<file path="config.mk">
export PLATFORM = asap7
export DESIGN_NAME = uart_rx
export DESIGN_NICKNAME = d
export VERILOG_FILES = /design/src/rtl/uart_pkg.sv /design/src/rtl/sync_2ff.sv /design/src/rtl/uart_rx.sv
export SDC_FILE = /design/constraint.sdc
export NUM_CORES = 1
export LEC_CHECK = 0
export ABC_CLOCK_PERIOD_IN_PS = 610
export BUFFER_PORTS_ARGS = -buffer_cell BUFx4_ASAP7_75t_R
export CAP_MARGIN = 20
export CORE_MARGIN = 1
export CORE_UTILIZATION = 26
export CORNER = BC
export DETAILED_ROUTE_END_ITERATION = 16
export PLACE_DENSITY = 0.52
export SLEW_MARGIN = 20
export SYNTH_ARGS = -nofsm -noshare
export SYNTH_HDL_FRONTEND = slang
export SYNTH_HIERARCHICAL = 1
export SYNTH_MINIMUM_KEEP_SIZE = 0
export SYNTH_SLANG_ARGS = --single-unit
</file>
<file path="constraint.sdc">
# times in ps, capacitances in fF
create_clock -name clk -period 610 [get_ports clk]
set_clock_uncertainty 10 [all_clocks]
set_input_delay 122 -clock clk [delete_from_list [all_inputs] [get_ports clk]]
set_output_delay 122 -clock clk [all_outputs]
set_load 1 [all_outputs]
</file>
<file path="src/rtl/uart_pkg.sv">
// Shared UART definitions: receive FSM state encoding and frame data width.
// The transmitter imports the same package.
package uart_pkg;

    localparam int UART_DATA_BITS = 8;

    typedef enum logic [2:0] {
        IDLE      = 3'd0,
        START     = 3'd1,
        DATA      = 3'd2,
        STOP      = 3'd3,
        WAIT_HIGH = 3'd4
    } rx_state_t;

endpackage

</file>
<file path="src/rtl/sync_2ff.sv">
// Two-flop synchronizer for one asynchronous input bit.
// Both flops load RESET_VAL in reset so the output is a known level straight away.
module sync_2ff #(
    parameter logic RESET_VAL = 1'b1
) (
    input  logic clk,
    input  logic rst_n,
    input  logic i_d,
    output logic o_q
);

    logic r_meta;
    logic r_sync;

    always_ff @(posedge clk) begin
        if (!rst_n) begin
            r_meta <= RESET_VAL;
            r_sync <= RESET_VAL;
        end else begin
            r_meta <= i_d;
            r_sync <= r_meta;
        end
    end

    assign o_q = r_sync;

endmodule

</file>
<file path="src/rtl/uart_rx.sv">
// 8N1 serial receiver: mid-bit sampling from a down-counting bit timer, one-cycle
// valid / framing-error pulses and a running mod-2^32 sum of good bytes.
//
//  state     | meaning
//  ----------+-------------------------------------------------------------
//  IDLE      | line idle high, waiting for a falling edge
//  START     | timing to the middle of the start bit, re-checking it is low
//  DATA      | sampling 8 data bits LSB first, one per bit period
//  STOP      | timing to the middle of the stop bit
//  WAIT_HIGH | framing error seen; waiting for the line to return high
module uart_rx
    import uart_pkg::*;
#(
    parameter int clocks_per_bit = 4
) (
    input  logic        clk,
    input  logic        rst_n,
    input  logic        i_serial,
    output logic        o_valid,
    output logic [7:0]  o_data,
    output logic        o_frame_err,
    output logic [31:0] o_sum
);

    localparam int TW = $clog2(clocks_per_bit);
    localparam logic [TW-1:0] T_HALF = TW'(clocks_per_bit / 2 - 1);
    localparam logic [TW-1:0] T_FULL = TW'(clocks_per_bit - 1);
    localparam logic [2:0]    LAST_BIT = 3'(UART_DATA_BITS - 1);

    logic                      w_line_s;
    rx_state_t                 r_state;
    logic [TW-1:0]             r_timer;
    logic [2:0]                r_bit_idx;
    logic [UART_DATA_BITS-1:0] r_shift;
    logic                      r_valid;
    logic [7:0]                r_data;
    logic                      r_frame_err;
    logic [31:0]               r_sum;

    sync_2ff #(.RESET_VAL(1'b1)) u_sync (
        .clk   (clk),
        .rst_n (rst_n),
        .i_d   (i_serial),
        .o_q   (w_line_s)
    );

    always_ff @(posedge clk) begin
        if (!rst_n) begin
            r_state     <= IDLE;
            r_timer     <= '0;
            r_bit_idx   <= '0;
            r_shift     <= '0;
            r_valid     <= 1'b0;
            r_data      <= '0;
            r_frame_err <= 1'b0;
            r_sum       <= '0;
        end else begin
            r_valid     <= 1'b0;
            r_frame_err <= 1'b0;
            case (r_state)
                IDLE: begin
                    if (!w_line_s) begin
                        r_state <= START;
                        r_timer <= T_HALF;
                    end
                end
                START: begin
                    if (r_timer == '0) begin
                        // A start bit that is high again at mid-bit was a glitch.
                        if (w_line_s) begin
                            r_state <= IDLE;
                        end else begin
                            r_state   <= DATA;
                            r_bit_idx <= '0;
                            r_timer   <= T_FULL;
                        end
                    end else begin
                        r_timer <= r_timer - 1'b1;
                    end
                end
                DATA: begin
                    if (r_timer == '0) begin
                        r_shift <= {w_line_s, r_shift[UART_DATA_BITS-1:1]};
                        r_timer <= T_FULL;
                        if (r_bit_idx == LAST_BIT) begin
                            r_state <= STOP;
                        end else begin
                            r_bit_idx <= r_bit_idx + 1'b1;
                        end
                    end else begin
                        r_timer <= r_timer - 1'b1;
                    end
                end
                STOP: begin
                    if (r_timer == '0) begin
                        // Leaving at mid-stop-bit lets a back-to-back start edge be caught.
                        if (w_line_s) begin
                            r_valid <= 1'b1;
                            r_data  <= r_shift;
                            r_sum   <= r_sum + {24'd0, r_shift};
                            r_state <= IDLE;
                        end else begin
                            r_frame_err <= 1'b1;
                            r_state     <= WAIT_HIGH;
                        end
                    end else begin
                        r_timer <= r_timer - 1'b1;
                    end
                end
                WAIT_HIGH: begin
                    if (w_line_s) begin
                        r_state <= IDLE;
                    end
                end
                default: begin
                    r_state <= IDLE;
                end
            endcase
        end
    end

    assign o_valid     = r_valid;
    assign o_data      = r_data;
    assign o_frame_err = r_frame_err;
    assign o_sum       = r_sum;

endmodule
</file>
==> results of run 1 <==
[cell type report]
| type | count | area [sq um] | area share, % |
|---|---|---|---|
| Multi-Input combinational cell | 245 | 26.46 | 46.75 |
| Inverter | 63 | 2.785 | 4.920 |
| Clock buffer | 16 | 2.449 | 4.328 |
| Tap cell | 100 | 2.916 | 5.152 |
| Timing Repair Buffer | 44 | 4.491 | 7.934 |
| Sequential cell | 60 | 17.50 | 30.91 |
[per-layer routing]
metal  up-vias  wire length (um)
M7           -                 0
M6           0                 0
M5           0                17
M4          31                74
M3         151               430
M2        1810               393
M1        1401                 -
[power by group]
part / switching [mW] / internal (mW)
sequential: 0.00124 / 0.149
combinational: 0.00564 / 0.00306
clock: 0.0576 / 0.103
[kinds of logic after synthesis]
kind of cell	synth area share, %
XOR/XNOR	5.562
adder cells (fa/ha/maj)	0.9518
buffers and inverters	10.32
AO/OA/AOI/OAI	21.59
flip-flops	35.69
AND/OR/NAND/NOR	25.88
[synthesized netlist by cell type, drive strengths merged, types with 4 or more instances]
cell type	count
OR3	32
OA21	5
NOR2	6
OR5	4
AND4	6
OA211	24
AND2	20
AND3	30
OAI21	22
NAND2	19
AO21	16
OR4	11
INV	63
XNOR2	15
OR2	9
BUF	28
DFFHQN	60
[through the flow]
step | std cells | instance area [sq um]
2_1_floorplan | 396 | 49.02
3_3_place_gp | 512 | 54.15
3_5_place_dp | 512 | 54.15
4_1_cts | 528 | 56.60
5_1_grt | 528 | 56.60
6_report | 528 | 56.60
[registers in the layout (all words and copies together), names as in the netlist]
| name | cells |
|---|---|
| o_data | 8 |
| u_sync/o_q | 1 |
| r_bit_idx | 3 |
| u_sync/r_meta | 1 |
| r_shift | 8 |
| o_frame_err | 1 |
| o_valid | 1 |
| o_sum | 32 |
| r_timer | 2 |
| r_state | 3 |
[worst max-delay path, stage by stage (launching register included)]
cell      delay, ps
DFFHQNx1         60
INVx2            16
OR5x1            99
OR4x1            62
OR4x1            52
OAI21x1          13
OA211x2          21
[how the worst max path moves through the flow]
stage | endpoint | cells past startpoint | slack, ps
floorplan | o_sum[24] | 10 | 340
global placement | o_sum[24] | 6 | 265
detailed placement | o_sum[24] | 6 | 259
CTS | o_sum[24] | 6 | 263
global route | o_sum[25] | 6 | 251
finish | o_sum[24] | 6 | 262
==> flow_summary.yaml, run 1 <==
floorplanning:
  die_h_um: 15.73
  fp.dieArea_sq_um: 247.4
  rows: 50
  core_sq_um: 184.4
  die_w_um: 15.73
  pin_count: 45
  start_util_pct: 26.58
worst_setup_path:
  end_kind: "flip-flop"
  r2r_slack_ps: 262
  path_class: "flip-flop to flip-flop"
  reg2reg_to: "o_sum[24]"
  start_kind: "flip-flop"
  crit_start: "r_state[2]"
  reg2reg_depth: 6
  worstPathRequired_ps: 638
  reg2reg_from: "r_state[2]"
  arrival_ps: 376
  worstPathMaxFanout: 28
timing:
  hold_ws_ps: 24.05
  tns_ps: 0
  slew_violations: 0
  finalSetupViolations: 0
  rsz0062_at_grt: "false"
  period_share_pct: 57.01
  hold_viol: 0
  timing.fmax_mhz: 2875
  slew_headroom_pct: 43.62
  fin_ws_ps: 262.2
  post-route-min-period_ps: 347.8
  tightestPinTransition_ps: 180.4
global_route:
  grt_start_max_net_pins: 61
  use_m2_pct: 11.05
  grtUsagem4_pct: 2.012
  grt_util_m3_pct: 8.560
  top_usage_layer: "M2"
  grt_pass1_vias: 3092
  grt_overflow: 0
  grtUsageTotal_pct: 4.672
  grt_pass1_wl_um: 1483
power:
  total_power_mw: 0.3196
  max-vdd-ir-drop_mv: 1.388
  power.density_mw_per_mm2: 5647
  leakage_nw: 37.76
job:
  drv_cap: 0
clocking:
  h-tree-depth: 3
  cts_hold_buf: 0
  post_cts_resized: 0
  clk_pin_slew_ps: 16
  cts_tree: "done"
  clockBufferDepth: 2
  clockRootBuffer: "BUFx4"
  cts_setup_buffers: 0
  clock_latency_ps: 46
  cts_made_buffers: 9
  cts_sinks: 60
worst_hold_path:
  worstHoldStart: "u_sync/r_meta"
  hold_end: "u_sync/o_q"
  hold_path_depth: 1
  hold_path.class: "flip-flop to flip-flop"
logic_synthesis:
  synthFlopType: "DFFHQNx1"
  synth_area_leader_cell: "DFFHQNx1"
  seq_area_frac_synth_pct: 35.69
  synth_area_sq_um: 49.02
  synth.area.top_cells: "DFFHQNx1, OA211x2, OR3x1"
  synth_top_area_share_pct: 35.69
  synth_cell_type_count: 38
  synth_area_per_cell_sq_um: 0.1238
  synth_fp_nets: 400
  synthArstFlopShare_pct: 0
  ys_seq_elements: 60
  synthCells: 396
  ys_warn_count: 33
layout:
  area_growth_pct: 15.47
  most-common-layout-cells: "INVx1, DFFHQNx1, BUFx4"
  fin_util_pct: 30.69
  mostFrequentLayoutCell: "INVx1"
  antenna_cells: 0
  num-fill-cells: 860
  final_layout_size_suffix_gt1_share_pct: 35.51
  fin_nets: 427
drt:
  num_vias: 3393
  drtAntennaViolNets: 0
  dr.pass1.iters: 4
  vias_per_cell: 6.426
  route.detailed.drc: 0
  wl_per_cell_um: 1.733
  wirelength_um: 915
  drt-initial-drc-count: 102
place:
  gp_congestion: 0.5341
  dp_hpwl_um: 660.7
  post-place-ws_ps: 259.4
  portBuffers: 44
run_status:
  status: "finished clean"
Note: power is estimated with default switching activity, not from simulation.
==> inputs of run 2 (changes only) <==
Settings changed: ABC_CLOCK_PERIOD_IN_PS 610 to 280, PLACE_DENSITY 0.52 to 0.53.
Clock period 610 ps to 280 ps, I/O delays scaled along.
==> run 2 against run 1 <==
Against the previous run:
- setup slack worse by 250 ps
- maximum frequency is 28% higher
- utilization is 0.84 points higher
- largest cell class unchanged
- highest routed layer unchanged
==> flow_summary.yaml, run 2 (same netlist as run 1, synthesis figures left out) <==
run_status:
  status: "finished clean"
place:
  gp_congestion: 0.5165
  placed_area_sq_um: 55.64
  post-place-ws_ps: 4.078
  dp_hpwl_um: 704.5
  dp_cells: 529
  portBuffers: 44
worst_setup_path:
  start_kind: "flip-flop"
  worstPathRequired_ps: 307
  worstPathMaxFanout: 11
  arrival_ps: 299
  end_kind: "flip-flop"
  path_class: "flip-flop to flip-flop"
clocking:
  cts_sinks: 60
  clk_pin_slew_ps: 16
  h-tree-depth: 3
  clockRootBuffer: "BUFx4"
  cts_hold_buf: 0
  clock_latency_ps: 47
  clockBufferDepth: 2
  cts_tree: "done"
  cts_made_buffers: 9
timing:
  slew_violations: 0
  timing.fmax_mhz: 3683
  hold_viol: 0
  tightestPinTransition_ps: 103.3
  period_share_pct: 96.97
  fin_ws_ps: 8.485
  finalSetupViolations: 0
  slew_headroom_pct: 67.72
  tns_ps: 0
  rsz0062_at_grt: "false"
  post-route-min-period_ps: 271.5
global_route:
  grt_overflow: 0
  grt_pass1_vias: 3339
  grt_start_max_net_pins: 61
  grtUsageTotal_pct: 4.821
  grt_pass1_wl_um: 1559
layout:
  antenna_cells: 0
  mostFrequentLayoutCell: "INVx1"
  largest_reg_flops: 32
  final_layout_size_suffix_gt1_share_pct: 38.06
  most-common-layout-cells: "INVx1, DFFHQNx1, BUFx4"
  final_area_sq_um: 58.15
  area_growth_pct: 18.62
  finalNonFillerCells: 544
  fin_nets: 444
job:
  drv_cap: 0
power:
  max-vdd-ir-drop_mv: 3.165
  power.density_mw_per_mm2: 12170
  leakage_nw: 40.25
floorplanning:
  fp.dieArea_sq_um: 247.4
  rows: 50
  die_w_um: 15.73
  core_sq_um: 184.4
  pin_count: 45
  die_h_um: 15.73
  start_util_pct: 26.58
drt:
  route.detailed.drc: 0
  drtAntennaViolNets: 0
  num_vias: 3471
  drt-initial-drc-count: 94
  wirelength_um: 948
  vias_per_cell: 6.381
  wl_per_cell_um: 1.743
  dr.pass1.iters: 2
worst_hold_path:
  hold_path.class: "input port to flip-flop"
run 2: cell types whose count changed in the layout (fill, tap and decap cells not counted):
cell / change
OR4x2: +1
BUFx4f: -1
BUFx3: +17
BUFx2: -1
BUFx12: +1
OR4x1: -1
run 2: metrics by stage:
step / total power [mW] / utilization (%) / hold slack [ps]
2_1_floorplan: 0.3564 / - / 23.20
5_1_grt: 0.7232 / 31.53 / 11.90
3_5_place_dp: 0.3592 / 30.17 / 24.19
6_report: 0.7075 / 31.53 / 14.65
4_1_cts: 0.7121 / 31.52 / 12.81
3_3_place_gp: 0.3592 / 30.17 / 23.94
run 2: timing repair:
item,in CTS,in global routing
setup buffers,0,0
gates resized for setup,0,1
endpoints found under the setup margin,0,5
run 2: worst max-delay path: stages, from the launching register on:
cell,delay (ps)
DFFHQNx1,42
INVx1,21
FAx1,27
MAJx2,27
OA211x2,24
OA31x2,28
OR5x1,47
OAI21x1,13
AND3x2,21
run 2: per-layer routing:
metal,vias to the layer above,wire length [um],global-route usage [%]
M3,140,456,9.482
M6,0,0,0
M5,0,16,1.029
M2,1870,400,10.90
M1,1434,-,-
M4,27,75,2.044
M7,-,0,0
run 2: final cells by class:
class	count	area [sq um]
Clock buffer	15	2.493
Fill cell	850	126.3
Inverter	63	2.785
Timing Repair Buffer	61	5.978
Multi-Input combinational cell	245	26.48
Tap cell	100	2.916
Sequential cell	60	17.50
run 2: worst paths after layout:
path,start,end,slack (ps),cells past startpoint
setup / recovery,r_shift[1],o_sum[30],8,8
hold / removal,i_serial,u_sync/r_meta,15,3
setup reg to reg,r_shift[1],o_sum[30],8,8
hold reg to reg,u_sync/r_meta,u_sync/o_q,24,1
run 2: power breakdown:
group	leakage, nW	switching, mW	internal [mW]
Combinational	28.2	0.0136	0.00819
Sequential	9.84	0.00161	0.324
Clock	2.23	0.124	0.236
==> inputs of run 3 (changes only) <==
Settings changed: SYNTH_HIERARCHICAL 1 to default, SYNTH_MINIMUM_KEEP_SIZE 0 to default.
==> run 3 against run 2 <==
Against the previous run:
- register-to-register slack improved by 24 ps
- first-iteration DRC count rose by 6.4%
- sequential power about the same
==> flow_summary.yaml, run 3 <==
drt:
  wl_m2_um: 522
  num_vias: 4100
  drtAntennaViolNets: 0
  dr.pass1.iters: 4
  wirelength_um: 1191
  drt-initial-drc-count: 100
  wl_per_cell_um: 2.012
  vias_per_cell: 6.926
  dr_wl_m3_um: 577
  route.detailed.drc: 0
  m4_length_um: 65
layout:
  seqCellArea_sq_um: 17.50
  multi_input_area_sq_um: 32.35
  area_growth_pct: 15.60
  final_layout_size_suffix_gt1_share_pct: 37.04
  final_area_sq_um: 64.30
  fin_util_pct: 30.82
  antenna_cells: 0
  largest_reg_flops: 32
  most-common-layout-cells: "INVx1, DFFHQNx1, BUFx4"
  fin_nets: 485
  num-fill-cells: 960
  mostFrequentLayoutCell: "INVx1"
timing:
  finalSetupViolations: 0
  slew_headroom_pct: 66.52
  period_share_pct: 88.28
  tns_ps: 0
  rsz0062_at_grt: "false"
  post-route-min-period_ps: 247.2
  hold_viol: 0
  slew_violations: 0
  timing.fmax_mhz: 4046
  tightestPinTransition_ps: 107.1
logic_synthesis:
  synth_cell_type_count: 42
  post_synth_fa_ha_maj_area_fraction_pct: 0.6029
  synth-compound-area-share_pct: 25.64
  synthArstFlopShare_pct: 0
  synth_area_sq_um: 55.62
  synth_fp_nets: 452
  synth.area.top_cells: "DFFHQNx1, OA211x2, INVx1"
  ys_seq_elements: 60
  synth_top_area_share_pct: 31.45
  seq_area_frac_synth_pct: 31.45
  ys_top_cells_by_count: "INVx1, DFFHQNx1"
  ys_warn_count: 1
  synthFlopType: "DFFHQNx1"
  synth-xor-area-share_pct: 2.595
  synth_comb_area_leader: "simple AND/OR/NAND/NOR gates"
  synth_area_leader_cell: "DFFHQNx1"
  synthCells: 448
  synthSimpleGateAreaFrac_pct: 29.33
  synth_area_per_cell_sq_um: 0.1242
  synth.most_common_cell: "INVx1"
clocking:
  cts_made_buffers: 9
  clockRootBuffer: "BUFx4"
  cts_setup_buffers: 0
  h-tree-depth: 3
  clockBufferDepth: 2
  post_cts_resized: 0
  clk_pin_slew_ps: 18
  clock_latency_ps: 47
  cts_sinks: 60
  cts_tree: "done"
  cts_hold_buf: 0
power:
  power.density_mw_per_mm2: 11580
  leakage_nw: 43.24
  max-vdd-ir-drop_mv: 3.948
floorplanning:
  start_util_pct: 26.66
  die_h_um: 16.63
  rows: 53
  die_w_um: 16.63
  fp.dieArea_sq_um: 276.4
  core_sq_um: 208.6
  pin_count: 45
global_route:
  grt_pass1_vias: 3768
  grt_overflow: 0
  grt_pass1_wl_um: 1863
  grtUsageTotal_pct: 5.201
  grt_start_max_net_pins: 55
place:
  placed_area_sq_um: 61.53
  portBuffers: 44
  gp_congestion: 0.5837
  dp_hpwl_um: 876.8
run_status:
  status: "finished clean"
worst_hold_path:
  hold_path.class: "input port to flip-flop"
worst_setup_path:
  arrival_ps: 283
  start_kind: "flip-flop"
  path_class: "flip-flop to flip-flop"
  worstPathMaxFanout: 17
  end_kind: "flip-flop"
  worstPathRequired_ps: 316
job:
  drv_cap: 0
## run 3: changes by cell type after synthesis, sizes merged, moves of 8 or more
| cell | delta |
|---|---|
| OR3 | -8 |
| AND5 | +11 |
| OA21 | +11 |
| AND3 | -13 |
| AO21 | +10 |
| XNOR2 | -8 |
| OAI21 | -13 |
| NOR2 | +13 |
| BUF | +9 |
## run 3: worst paths after layout
kind	startpoint	endpoint	slack, ps	depth (start not counted)
max	o_sum[0]	o_sum[9]	33	8
min	i_serial	u_sync.r_meta	18	2
max reg2reg	o_sum[0]	o_sum[9]	33	8
min reg2reg	u_sync.r_meta	u_sync.o_q	22	1
## run 3: layout make-up
| cell class | count | share of cell area (%) |
|---|---|---|
| Clock inverter | 3 | 0.4762 |
| Timing Repair Buffer | 59 | 9.206 |
| Tap cell | 106 | 4.807 |
| Multi-Input combinational cell | 290 | 50.32 |
| Inverter | 61 | 4.150 |
| Sequential cell | 60 | 27.21 |
| Clock buffer | 13 | 3.832 |
## run 3: cell families (layout without fill, tap and decap cells)
logic type,after synthesis,count (layout)
flip-flops,60,60
AND/OR/NAND/NOR,168,168
XOR/XNOR,9,9
AO/OA/AOI/OAI,111,111
adder cells (fa/ha/maj),2,2
buffers and inverters,98,136
## run 3: worst max-delay path, stage by stage (launching register included)
cell and delay (ps):
DFFHQNx1 49, NOR2x1 16, FAx1 27, OAI21x1 20
AO221x1 26, AO32x1 24, BUFx6f 17, AND3x1 23
OA211x2 24
## run 3: power by group
part           total [mW]  switching [mW]  internal [mW]
combinational      0.0219          0.0133        0.00851
clock               0.397           0.146          0.251
sequential          0.326         0.00227          0.323
## run 3: routing by layer
metal / vias to the layer above / GRT usage (%) / share of wire (%)
M1: 1659 / - / -
M2: 2258 / 11.88 / 44
M3: 151 / 10.26 / 48
M4: 32 / 1.815 / 5.5
M5: 0 / 1.325 / 2.1
M6: 0 / 0 / 0
M7: - / 0 / 0
## run 3: metrics by stage
step	hold slack [ps]	std cells	total power, mW	setup slack (ps)
after floorplan	20.38	448	0.3574	39.88
after global placement	21.34	576	0.3598	32.95
after detailed placement	21.31	576	0.3599	31.52
after CTS	15.94	592	0.7491	33.50
after global routing	14.35	592	0.7601	23.92
final	17.80	592	0.7447	32.82
